### config.mk
export PLATFORM = asap7
export DESIGN_NAME = sync_edge
export DESIGN_NICKNAME = d
export VERILOG_FILES = /design/src/rtl/sync_edge.sv
export SDC_FILE = /design/constraint.sdc
export NUM_CORES = 1
export LEC_CHECK = 0
export ABC_AREA = 1
export BUFFER_PORTS_ARGS = -buffer_cell BUFx2_ASAP7_75t_R
export CAP_MARGIN = 20
export CELL_PAD_IN_SITES_DETAIL_PLACEMENT = 0
export CELL_PAD_IN_SITES_GLOBAL_PLACEMENT = 1
export CORE_AREA = 2 2 6.1 6.3
export CORNER = TC
export DETAILED_ROUTE_END_ITERATION = 10
export DIE_AREA = 0 0 8.1 8.3
export PLACE_DENSITY_LB_ADDON = 0.1
export SLEW_MARGIN = 15
export SYNTH_ARGS = -nofsm -noshare
export SYNTH_HDL_FRONTEND = slang
export SYNTH_SLANG_ARGS = --single-unit
### constraint.sdc
# times in ps, capacitances in fF
create_clock -name clk -period 130 [get_ports clk]
set_input_delay 13 -clock clk [delete_from_list [all_inputs] [get_ports clk]]
set_output_delay 13 -clock clk [all_outputs]
set_load 2 [all_outputs]
### src/rtl/sync_edge.sv
// Two-flop synchronizer followed by a registered rise/fall detector.
// An input transition shows up on o_rise/o_fall three clocks later, for one cycle.
module sync_edge (
    input  logic clk,
    input  logic rst,
    input  logic i_async,
    output logic o_rise,
    output logic o_fall
);

    logic r_meta;
    logic r_sync;
    logic r_prev;
    logic r_rise;
    logic r_fall;

    always_ff @(posedge clk) begin
        if (rst) begin
            r_meta <= 1'b0;
            r_sync <= 1'b0;
            r_prev <= 1'b0;
            r_rise <= 1'b0;
            r_fall <= 1'b0;
        end else begin
            r_meta <= i_async;
            r_sync <= r_meta;
            r_prev <= r_sync;
            r_rise <= r_sync & ~r_prev;
            r_fall <= ~r_sync & r_prev;
        end
    end

    assign o_rise = r_rise;
    assign o_fall = r_fall;

endmodule

# Word-level counts from Yosys, hierarchy flattened
# Cells that the tools add are included.
dict set report word_totals {
  word_cells 9
  ff_bits 5
  out_inout_bits 2
  input_bits 3
}
dict set report classes {
  n_bitwise 4
}
# operator n
set ops {}
lappend ops {{$and A1 B1 Y1} 2}
lappend ops {{$not A1 Y1} 2}

# Longest topological paths before layout
# Gate-level depths: netlist of the first run.
dict set report logic_depth {
  ltp_word 2
  depth_mapped 2
  mapped_depth_nobuf 2
}

# Worst setup path after synthesis of the first run
# No wires, ideal clock.
dict set report synth_path {
  kind {register -> register}
  start {reg r_sync}
  end {reg r_fall, in the netlist o_fall}
  period_less_slack_ps 121.7
  setup_slack_ps 8.3
  path_buffers 0
  arrival_time_ps 100.8
  path_stages_with_launch 3
  setup_time_ps 20.9
  t_required_ps 109.1
  cell_sequence {DFFHQNx1 -> INVx2 -> NOR3x2}
}
dict set report synth_between {
  elab_chain_cells 2
}
# item line_no
set synth_rtl {}
lappend synth_rtl {{start, declared} 12} ;# logic r_sync;
lappend synth_rtl {{start signal, assigned} 26} ;# r_sync <= r_meta;
lappend synth_rtl {{$not A1 Y1} 29} ;# r_fall <= ~r_sync & r_prev;
lappend synth_rtl {{$and A1 B1 Y1} 29}
lappend synth_rtl {{end signal, assigned} 29}
lappend synth_rtl {{end, declared} 15} ;# logic r_fall;
# Every way passes these cells.
# A chain may end at the register's enable or synchronous reset.

# Worst setup path in the final report of the first run
dict set report layout_path {
  start {reg r_fall, in the netlist o_fall}
  end {out o_fall}
}
# item line_no
set layout_rtl {}
lappend layout_rtl {{end, declared} 8} ;# output logic o_fall
# No word-level cell between the ends.

==> results of run 1 <==
state kept, by name, indices dropped and copies added (netlist names):
register and count:
o_fall 1, o_rise 1, r_meta 1, r_prev 1, r_sync 1
power breakdown:
part | internal [mW] | switching [mW] | total (mW)
sequential | 0.0473 | 0.000885 | 0.0482
clock | 0.0308 | 0.0191 | 0.0499
combinational | 0.00382 | 0.00514 | 0.00896
metrics by stage:
stage          power [mW]  hold WS [ps]  cells
4_1_cts            0.1073         7.860     56
6_report           0.1071         7.754     56
2_1_floorplan     0.05736         18.16     16
5_1_grt            0.1093         8.269     56
3_5_place_dp      0.05784         36.93     51
3_3_place_gp      0.05776         36.17     51
placed cells by master (no fill, tap or decap):
master | netlist | routed
DFFHQNx1 | 5 | 5
BUFx3 | 0 | 4
INVx1 | 4 | 4
NOR3x2 | 2 | 2
NOR2x2 | 3 | 3
INVx2 | 1 | 1
BUFx2 | 0 | 7
cell type report:
| class | instances | area share (%) |
|---|---|---|
| Inverter | 5 | 5.246 |
| Clock buffer | 4 | 6.557 |
| Timing Repair Buffer | 7 | 12.79 |
| Multi-Input combinational cell | 5 | 22.95 |
| Tap cell | 30 | 19.67 |
| Sequential cell | 5 | 32.79 |
what timing repair did:
item | in CTS | in global routing
gates resized for setup | 0 | 2
hold endpoints to repair | 1 | 0
endpoints found under the setup margin | 0 | 2
hold buffers | 1 | 0
worst paths after layout:
check                                    endpoint
worst min register to register  r_sync$_SDFF_PP0_
worst max register to register  o_rise$_SDFF_PP0_
worst min-delay path            r_prev$_SDFF_PP0_
worst max-delay path                       o_fall
metal layers:
layer | routed length (um) | global-route usage, % | share of wire [%] | vias up
M1 | - | - | - | 61
M2 | 13 | 1.345 | 37 | 69
M3 | 13 | 1.114 | 37 | 9
M4 | 6 | 1.380 | 17 | 2
M5 | 0 | 0.7467 | 0 | 0
M6 | 0 | 0 | 0 | 0
M7 | 0 | 0 | 0 | -
logic make-up after synthesis:
family	Yosys count
buf+inv	6
flops	5
simple gates	5
worst register-to-register path: cells and delay by family, from the launching register on:
kind / cells / stage delay (ps)
buf+inv: 1 / 29
flops: 1 / 56
simple gates: 1 / 13
==> flow_metrics.env, run 1 <==
export IMPL_io_pins=5
export IMPL_relSlewSlack_pct=82.51
export IMPL_finalHoldViolCount=0
export IMPL_worst_path_stages=2
export IMPL_clkLatencyLatePin_ps=35
export IMPL_row_count=15
export IMPL_async_flop_share_pct=0
export IMPL_synth_xor_area_share_pct=0
export IMPL_status="completed"
export IMPL_grt_start_max_net_pins=6
export IMPL_crit_chain="INVx1, BUFx3"
export IMPL_synthAdderAreaFrac_pct=0
export IMPL_ys_warn_count=1
export IMPL_p_per_area_mw_per_mm2=24070
export IMPL_tightestPinTransition_ps=55.96
export IMPL_routed_via_density=2.518
export IMPL_end_kind="output port"
export IMPL_critical_path_top_delay_family="flip-flops"
export IMPL_syn_inst=16
export IMPL_grt_pass1_vias=162
export IMPL_fin_skew_ps=1.465
export IMPL_crit_start="o_fall$_SDFF_PP0_"
export IMPL_track_usage_pct=0.8872
export IMPL_synth_simple_gate_area_share_pct=34.31
export IMPL_dr_total_vias=141
export IMPL_ys_types=6
export IMPL_clkSinkCount=5
export IMPL_synth_top_flop_cell="DFFHQNx1"
export IMPL_cpPeakStageDelay_ps=49
export IMPL_fin_nets=30
export IMPL_ys_seq_elements=5
export IMPL_wl_per_cell_um=0.6250
export IMPL_r2r_cells=2
export IMPL_place_gp_congestion=0.4702
export IMPL_synth_area_leaders="DFFHQNx1 49%, NOR3x2 20%, NOR2x2 15%"
export IMPL_cts_buffers=3
export IMPL_avgSynthCellArea_um2=0.1859
export IMPL_core_um2=16.18
export IMPL_dpl_cell_area_um2=4.053
export IMPL_htreeDepth=1
export IMPL_arrival_ps=113
export IMPL_crit_required_ps=117
export IMPL_hold_depth=2
export IMPL_cts_setup_buffers=0
export IMPL_drive_above_1_share_pct=65.38
export IMPL_rsz0062_at_grt="true"
export IMPL_synth_seq_area_share_pct=49.02
export IMPL_multi_input_area_um2=1.021
export IMPL_path_buf_inv=2
export IMPL_syn_area_um2=2.974
export IMPL_fillers=76
export IMPL_fin_area_um2=4.447
export IMPL_syn_nets=19
export IMPL_wirelength_um=35
export IMPL_antenna_diode_count=0
export IMPL_synth_comb_area_leader="simple AND/OR/NAND/NOR gates"
export IMPL_fin_ws_ps=3.971
export IMPL_grt_pass1_wl_um=62
export IMPL_setup_viol=0
export IMPL_post_place_ws_ps=15.18
export IMPL_timing_rr_start="r_sync$_SDFF_PP0_"
export IMPL_syn2layout_area_growth_pct=49.53
export IMPL_post_route_min_period_ps=126.0
export IMPL_gr_total_overflow=0
export IMPL_portBuffers=4
export IMPL_timing_fmax_ghz=7.935
export IMPL_postRouteAntennaNets=0
export IMPL_maxCapViolCount=0
export IMPL_drt_iter0_drc=0
export IMPL_layout_worst_path_cycle_share_pct=96.95
export IMPL_r2r_slack_ps=20
export IMPL_die_area_um2=67.23
export IMPL_cts_tree="built"
export IMPL_power_leakage_nw=3.187
export IMPL_clk_path_buf_depth=2
export IMPL_report_final_slew_viol_count=0
export IMPL_cts_root_buffer="BUFx2"
export IMPL_synth_most_common_cell="DFFHQNx1"
export IMPL_final_util_pct=27.48
export IMPL_remaining_drc_errors=0
export IMPL_worstHoldStart="rst"
export IMPL_cp_start_kind="flop"
export IMPL_hp_class="in -> reg"
export IMPL_die_width_um=8.100
export IMPL_firstDrtPassIters=1
export IMPL_critPathSlowestCell="DFFHQNx1"
export IMPL_critPathKind="reg -> out"
export IMPL_yosys_area_top_type="DFFHQNx1"
export IMPL_synth_compound_area_share_pct=0
export IMPL_clk_pin_slew_worst_paths_ps=13
export IMPL_synth_top_area_share_pct=49.02
export IMPL_final_seq_area_um2=1.458
export IMPL_initial_core_util_pct=18.38
export IMPL_synth_commonest_cells="5 x DFFHQNx1, 4 x INVx1, 3 x NOR2x2, 2 x NOR3x2"
export IMPL_ir_drop_mv=2.640
export IMPL_worstPathMaxFanout=1
export IMPL_fp_dieH_um=8.300
export IMPL_fin_setup_tns_ps=0
Power figures use the tool's default switching activity.
==> run 2: changes to the inputs <==
- PLACE_DENSITY: not set -> 0.52
- PLACE_DENSITY_LB_ADDON: 0.1 -> not set
- clock period: 130 -> 140 ps (I/O delays scaled with it)
==> flow_metrics.env, run 2 (synthesized netlist as in run 1, its figures left out) <==
export IMPL_status="completed"
export IMPL_clk_path_buf_depth=2
export IMPL_fin_skew_ps=1.336
export IMPL_intPower_mw=0.07529
export IMPL_finalHoldViolCount=0
export IMPL_timing_rr_end="o_fall$_SDFF_PP0_"
export IMPL_arrival_ps=114
export IMPL_routed_via_density=2.296
export IMPL_syn2layout_area_growth_pct=42.66
export IMPL_htreeDepth=1
export IMPL_critPathSlowestCell="DFFHQNx1"
export IMPL_worstPathMaxFanout=1
export IMPL_grt_use_m2_pct=1.135
export IMPL_timing_rr_start="r_sync$_SDFF_PP0_"
export IMPL_cts_tree="built"
export IMPL_gr_total_overflow=0
export IMPL_critPathKind="reg -> out"
export IMPL_mostFrequentLayoutCell="BUFx2"
export IMPL_p_per_area_mw_per_mm2=23000
export IMPL_ir_drop_mv=4.317
export IMPL_hp_class="in -> reg"
export IMPL_initial_core_util_pct=18.38
export IMPL_die_width_um=8.100
export IMPL_post_route_min_period_ps=128.1
export IMPL_grt_pass1_vias=139
export IMPL_critPathCapture="o_rise"
export IMPL_cp_start_kind="flop"
export IMPL_clk_pin_slew_worst_paths_ps=12
export IMPL_setup_viol=0
export IMPL_p_sw_mw=0.02229
export IMPL_postRouteAntennaNets=0
export IMPL_core_um2=16.18
export IMPL_cts_resized=0
export IMPL_drive_above_1_share_pct=62.50
export IMPL_use_m4_pct=1.920
export IMPL_cts_setup_buffers=0
export IMPL_hold_depth=2
export IMPL_tightestPinTransition_ps=62.33
export IMPL_timing_fmax_ghz=7.805
export IMPL_cts_root_buffer="BUFx2"
export IMPL_p_comb_share_pct=6.8
export IMPL_grt_start_max_net_pins=6
export IMPL_portBuffers=4
export IMPL_use_m3_pct=0.9285
export IMPL_crit_required_ps=126
export IMPL_end_kind="output port"
export IMPL_relSlewSlack_pct=80.52
export IMPL_dr_total_vias=124
export IMPL_drt_iter0_drc=4
export IMPL_row_count=15
export IMPL_rsz0062_at_grt="false"
export IMPL_cts_hold_buf=1
export IMPL_crit_start="o_rise$_SDFF_PP0_"
export IMPL_crit_chain="INVx1, BUFx2"
export IMPL_fin_nets=28
export IMPL_r2r_slack_ps=20
export IMPL_maxCapViolCount=0
export IMPL_clkLatencyLatePin_ps=35
export IMPL_firstDrtPassIters=2
export IMPL_seq_power_share_pct=46.6
export IMPL_fp_dieH_um=8.300
export IMPL_track_usage_pct=0.8346
export IMPL_layout_worst_path_cycle_share_pct=91.52
export IMPL_wirelength_um=33
export IMPL_cpPeakStageDelay_ps=49
export IMPL_hold_slack_ps=8.901
export IMPL_place_detailed_hpwl_um=26.90
export IMPL_wl_per_cell_um=0.6111
export IMPL_report_final_slew_viol_count=0
export IMPL_die_area_um2=67.23
export IMPL_clkSinkCount=5
export IMPL_cts_buffers=3
export IMPL_place_gp_congestion=0.4719
export IMPL_clockPowerShare_pct=46.5
export IMPL_power_leakage_nw=2.717
export IMPL_r2r_cells=2
export IMPL_fin_setup_tns_ps=0
export IMPL_grt_busiest_layer="M4"
export IMPL_remaining_drc_errors=0
export IMPL_swShare_pct=22.84
export IMPL_layout_common_cells="9 x BUFx2, 5 x DFFHQNx1, 4 x INVx1"
export IMPL_antenna_diode_count=0
export IMPL_io_pins=5
export IMPL_grt_pass1_wl_um=55
-- run 2: changes by cell type in the layout (fill, tap and decap cells not counted) --
| cell | previous run | this run |
|---|---|---|
| BUFx2 | 7 | 9 |
| BUFx3 | 4 | 0 |
-- run 2: layout make-up --
| cell class | count | area (um^2) |
|---|---|---|
| sequential | 5 | 1.458 |
| tap | 30 | 0.8748 |
| timing repair buffer | 5 | 0.3645 |
| clock buffer | 4 | 0.2916 |
| inverter | 5 | 0.2333 |
| multi-input combinational | 5 | 1.021 |
| fill | 76 | 11.94 |
-- run 2: critical path: cells and delay by family (launching register included) --
| family | cells | cell delay, ps |
|---|---|---|
| flops | 1 | 49 |
| buf+inv | 2 | 30 |
-- run 2: layer usage --
metal | vias up | wire length, um
M2 | 58 | 13
M3 | 9 | 11
M7 | - | 0
M4 | 0 | 9
M6 | 0 | 0
M5 | 0 | 0
M1 | 57 | -
-- run 2: stage by stage --
| step | power, mW | std cells | utilization [%] | setup WS [ps] | area [um^2] |
|---|---|---|---|---|---|
| global placement | 0.05276 | 49 | 23.96 | 16.69 | 3.878 |
| global route | 0.1009 | 54 | 26.22 | 6.473 | 4.243 |
| finish | 0.09758 | 54 | 26.22 | 11.87 | 4.243 |
| floorplan | 0.05326 | 16 | - | 18.31 | 2.974 |
| detailed placement | 0.05284 | 49 | 23.96 | 15.72 | 3.878 |
| CTS | 0.09830 | 54 | 26.22 | 10.35 | 4.243 |
-- run 2: power by group through the flow --
stage               clock network (mW)  logic [mW]  registers (mW)
floorplan                            0     0.00678          0.0465
global placement                     0     0.00622          0.0465
detailed placement                   0     0.00627          0.0466
CTS                             0.0460     0.00676          0.0455
global route                    0.0484     0.00694          0.0455
finish                          0.0454     0.00665          0.0455
-- run 2: how the worst min path moves through the flow --
stage	start	endpoint	slack, ps
finish	rst	r_sync$_SDFF_PP0_	9
global placement	i_async	r_meta$_SDFF_PP0_	37
global route	rst	r_sync$_SDFF_PP0_	7
detailed placement	i_async	r_meta$_SDFF_PP0_	38
CTS	rst	r_sync$_SDFF_PP0_	9
floorplan	i_async	r_meta$_SDFF_PP0_	19
==> run 3: changes to the inputs <==
- clock period: 140 -> 130 ps (I/O delays scaled with it)
==> flow_metrics.env, run 3 (synthesized netlist as in run 1, its figures left out) <==
export IMPL_status="completed"
export IMPL_hold_depth=2
export IMPL_firstDrtPassIters=2
export IMPL_critPathCapture="o_rise"
export IMPL_antenna_diode_count=0
export IMPL_crit_required_ps=117
export IMPL_remaining_drc_errors=0
export IMPL_power_leakage_nw=3.350
export IMPL_cts_root_buffer="BUFx2"
export IMPL_drive_above_1_share_pct=66.67
export IMPL_gr_total_overflow=0
export IMPL_cts_setup_buffers=0
export IMPL_timing_fmax_ghz=7.968
export IMPL_rsz0062_at_grt="true"
export IMPL_wl_per_cell_um=0.6140
export IMPL_finalNonFillerCells=57
export IMPL_arrival_ps=113
export IMPL_mostFrequentLayoutCell="BUFx2"
export IMPL_fin_ws_ps=4.492
export IMPL_crit_start="o_rise$_SDFF_PP0_"
export IMPL_fin_setup_tns_ps=0
export IMPL_clk_pin_slew_worst_paths_ps=12
export IMPL_fin_nets=31
export IMPL_grt_pass1_vias=154
export IMPL_fp_dieH_um=8.300
export IMPL_dpl_cell_area_um2=4.141
export IMPL_die_width_um=8.100
export IMPL_ir_drop_mv=3.448
export IMPL_swShare_pct=23.15
export IMPL_report_final_slew_viol_count=0
export IMPL_p_per_area_mw_per_mm2=23630
export IMPL_wl_m4_um=9
export IMPL_initial_core_util_pct=18.38
export IMPL_drt_iter0_drc=2
export IMPL_post_place_ws_ps=13.12
export IMPL_cts_buffers=3
export IMPL_seq_power_share_pct=45.1
export IMPL_p_sw_mw=0.02481
export IMPL_wl_m3_um=10
export IMPL_timing_rr_end="o_rise$_SDFF_PP0_"
export IMPL_finalPower_mw=0.1071
export IMPL_postRouteAntennaNets=0
export IMPL_end_kind="output port"
export IMPL_post_route_min_period_ps=125.5
export IMPL_relSlewSlack_pct=82.85
export IMPL_clkSinkCount=5
export IMPL_r2r_cells=2
export IMPL_setup_viol=0
export IMPL_die_area_um2=67.23
export IMPL_dr_total_vias=132
export IMPL_layout_common_cells="7 x BUFx2, 5 x DFFHQNx1, 5 x BUFx3"
export IMPL_fin_area_um2=4.534
export IMPL_track_usage_pct=0.8766
export IMPL_tightestPinTransition_ps=54.87
export IMPL_p_comb_share_pct=8.7
export IMPL_cts_tree="built"
export IMPL_r2r_slack_ps=18
export IMPL_cp_start_kind="flop"
export IMPL_row_count=15
export IMPL_placed_cells=52
export IMPL_intPower_mw=0.08234
export IMPL_fin_skew_ps=1.322
export IMPL_worstPathMaxFanout=1
export IMPL_m2_length_um=13
export IMPL_clockPowerShare_pct=46.2
export IMPL_finalHoldViolCount=0
export IMPL_portBuffers=4
export IMPL_maxCapViolCount=0
export IMPL_htreeDepth=1
export IMPL_hp_class="in -> reg"
export IMPL_place_gp_congestion=0.4725
export IMPL_core_um2=16.18
export IMPL_critPathKind="reg -> out"
export IMPL_grt_pass1_wl_um=62
export IMPL_hold_slack_ps=7.018
export IMPL_layout_worst_path_cycle_share_pct=96.54
export IMPL_grt_start_max_net_pins=6
export IMPL_routed_via_density=2.316
export IMPL_clkLatencyLatePin_ps=35
export IMPL_final_util_pct=28.02
export IMPL_syn2layout_area_growth_pct=52.47
export IMPL_io_pins=5
export IMPL_fillers=77
export IMPL_wirelength_um=35
export IMPL_clk_path_buf_depth=2
export IMPL_timing_rr_start="r_sync$_SDFF_PP0_"
run 3: final cells by class:
type	instances	area [um^2]	area share (%)
sequential	5	1.458	32.15
inverter	5	0.2333	5.145
clock buffer	4	0.2916	6.431
timing repair buffer	8	0.6561	14.47
multi-input combinational	5	1.021	22.51
tap	30	0.8748	19.29
run 3: what timing repair did:
| item | CTS | global route |
|---|---|---|
| gates resized for setup | 0 | 2 |
| hold endpoints to repair | 1 | 0 |
| setup endpoints to repair | 0 | 2 |
| hold buffers | 1 | 0 |
run 3: worst max-delay path: stages, from the launching register on:
cell and delay, ps:
DFFHQNx1 49, INVx1 9, BUFx3 19
run 3: layer usage:
| metal | GRT usage [%] | share of wire (%) |
|---|---|---|
| M2 | 1.241 | 37 |
| M3 | 1.068 | 29 |
| M4 | 1.500 | 26 |
| M5 | 0.7467 | 2.9 |
| M6 | 0 | 0 |
| M7 | 0 | 0 |
run 3: worst min path at each step:
stage                 start           endpoint  slack, ps
floorplan           i_async  r_meta$_SDFF_PP0_         18
global placement    i_async  r_meta$_SDFF_PP0_         36
detailed placement  i_async  r_meta$_SDFF_PP0_         36
CTS                     rst  r_prev$_SDFF_PP0_          7
global route            rst  r_prev$_SDFF_PP0_          6
finish                  rst  r_prev$_SDFF_PP0_          7
run 3: power groups by stage:
stage | Clock, mW | Combinational [mW] | Sequential [mW]
3_3_place_gp | 0 | 0.00874 | 0.0495
2_1_floorplan | 0 | 0.00730 | 0.0501
5_1_grt | 0.0531 | 0.00972 | 0.0483
6_report | 0.0495 | 0.00934 | 0.0483
3_5_place_dp | 0 | 0.00880 | 0.0495
4_1_cts | 0.0508 | 0.00930 | 0.0483
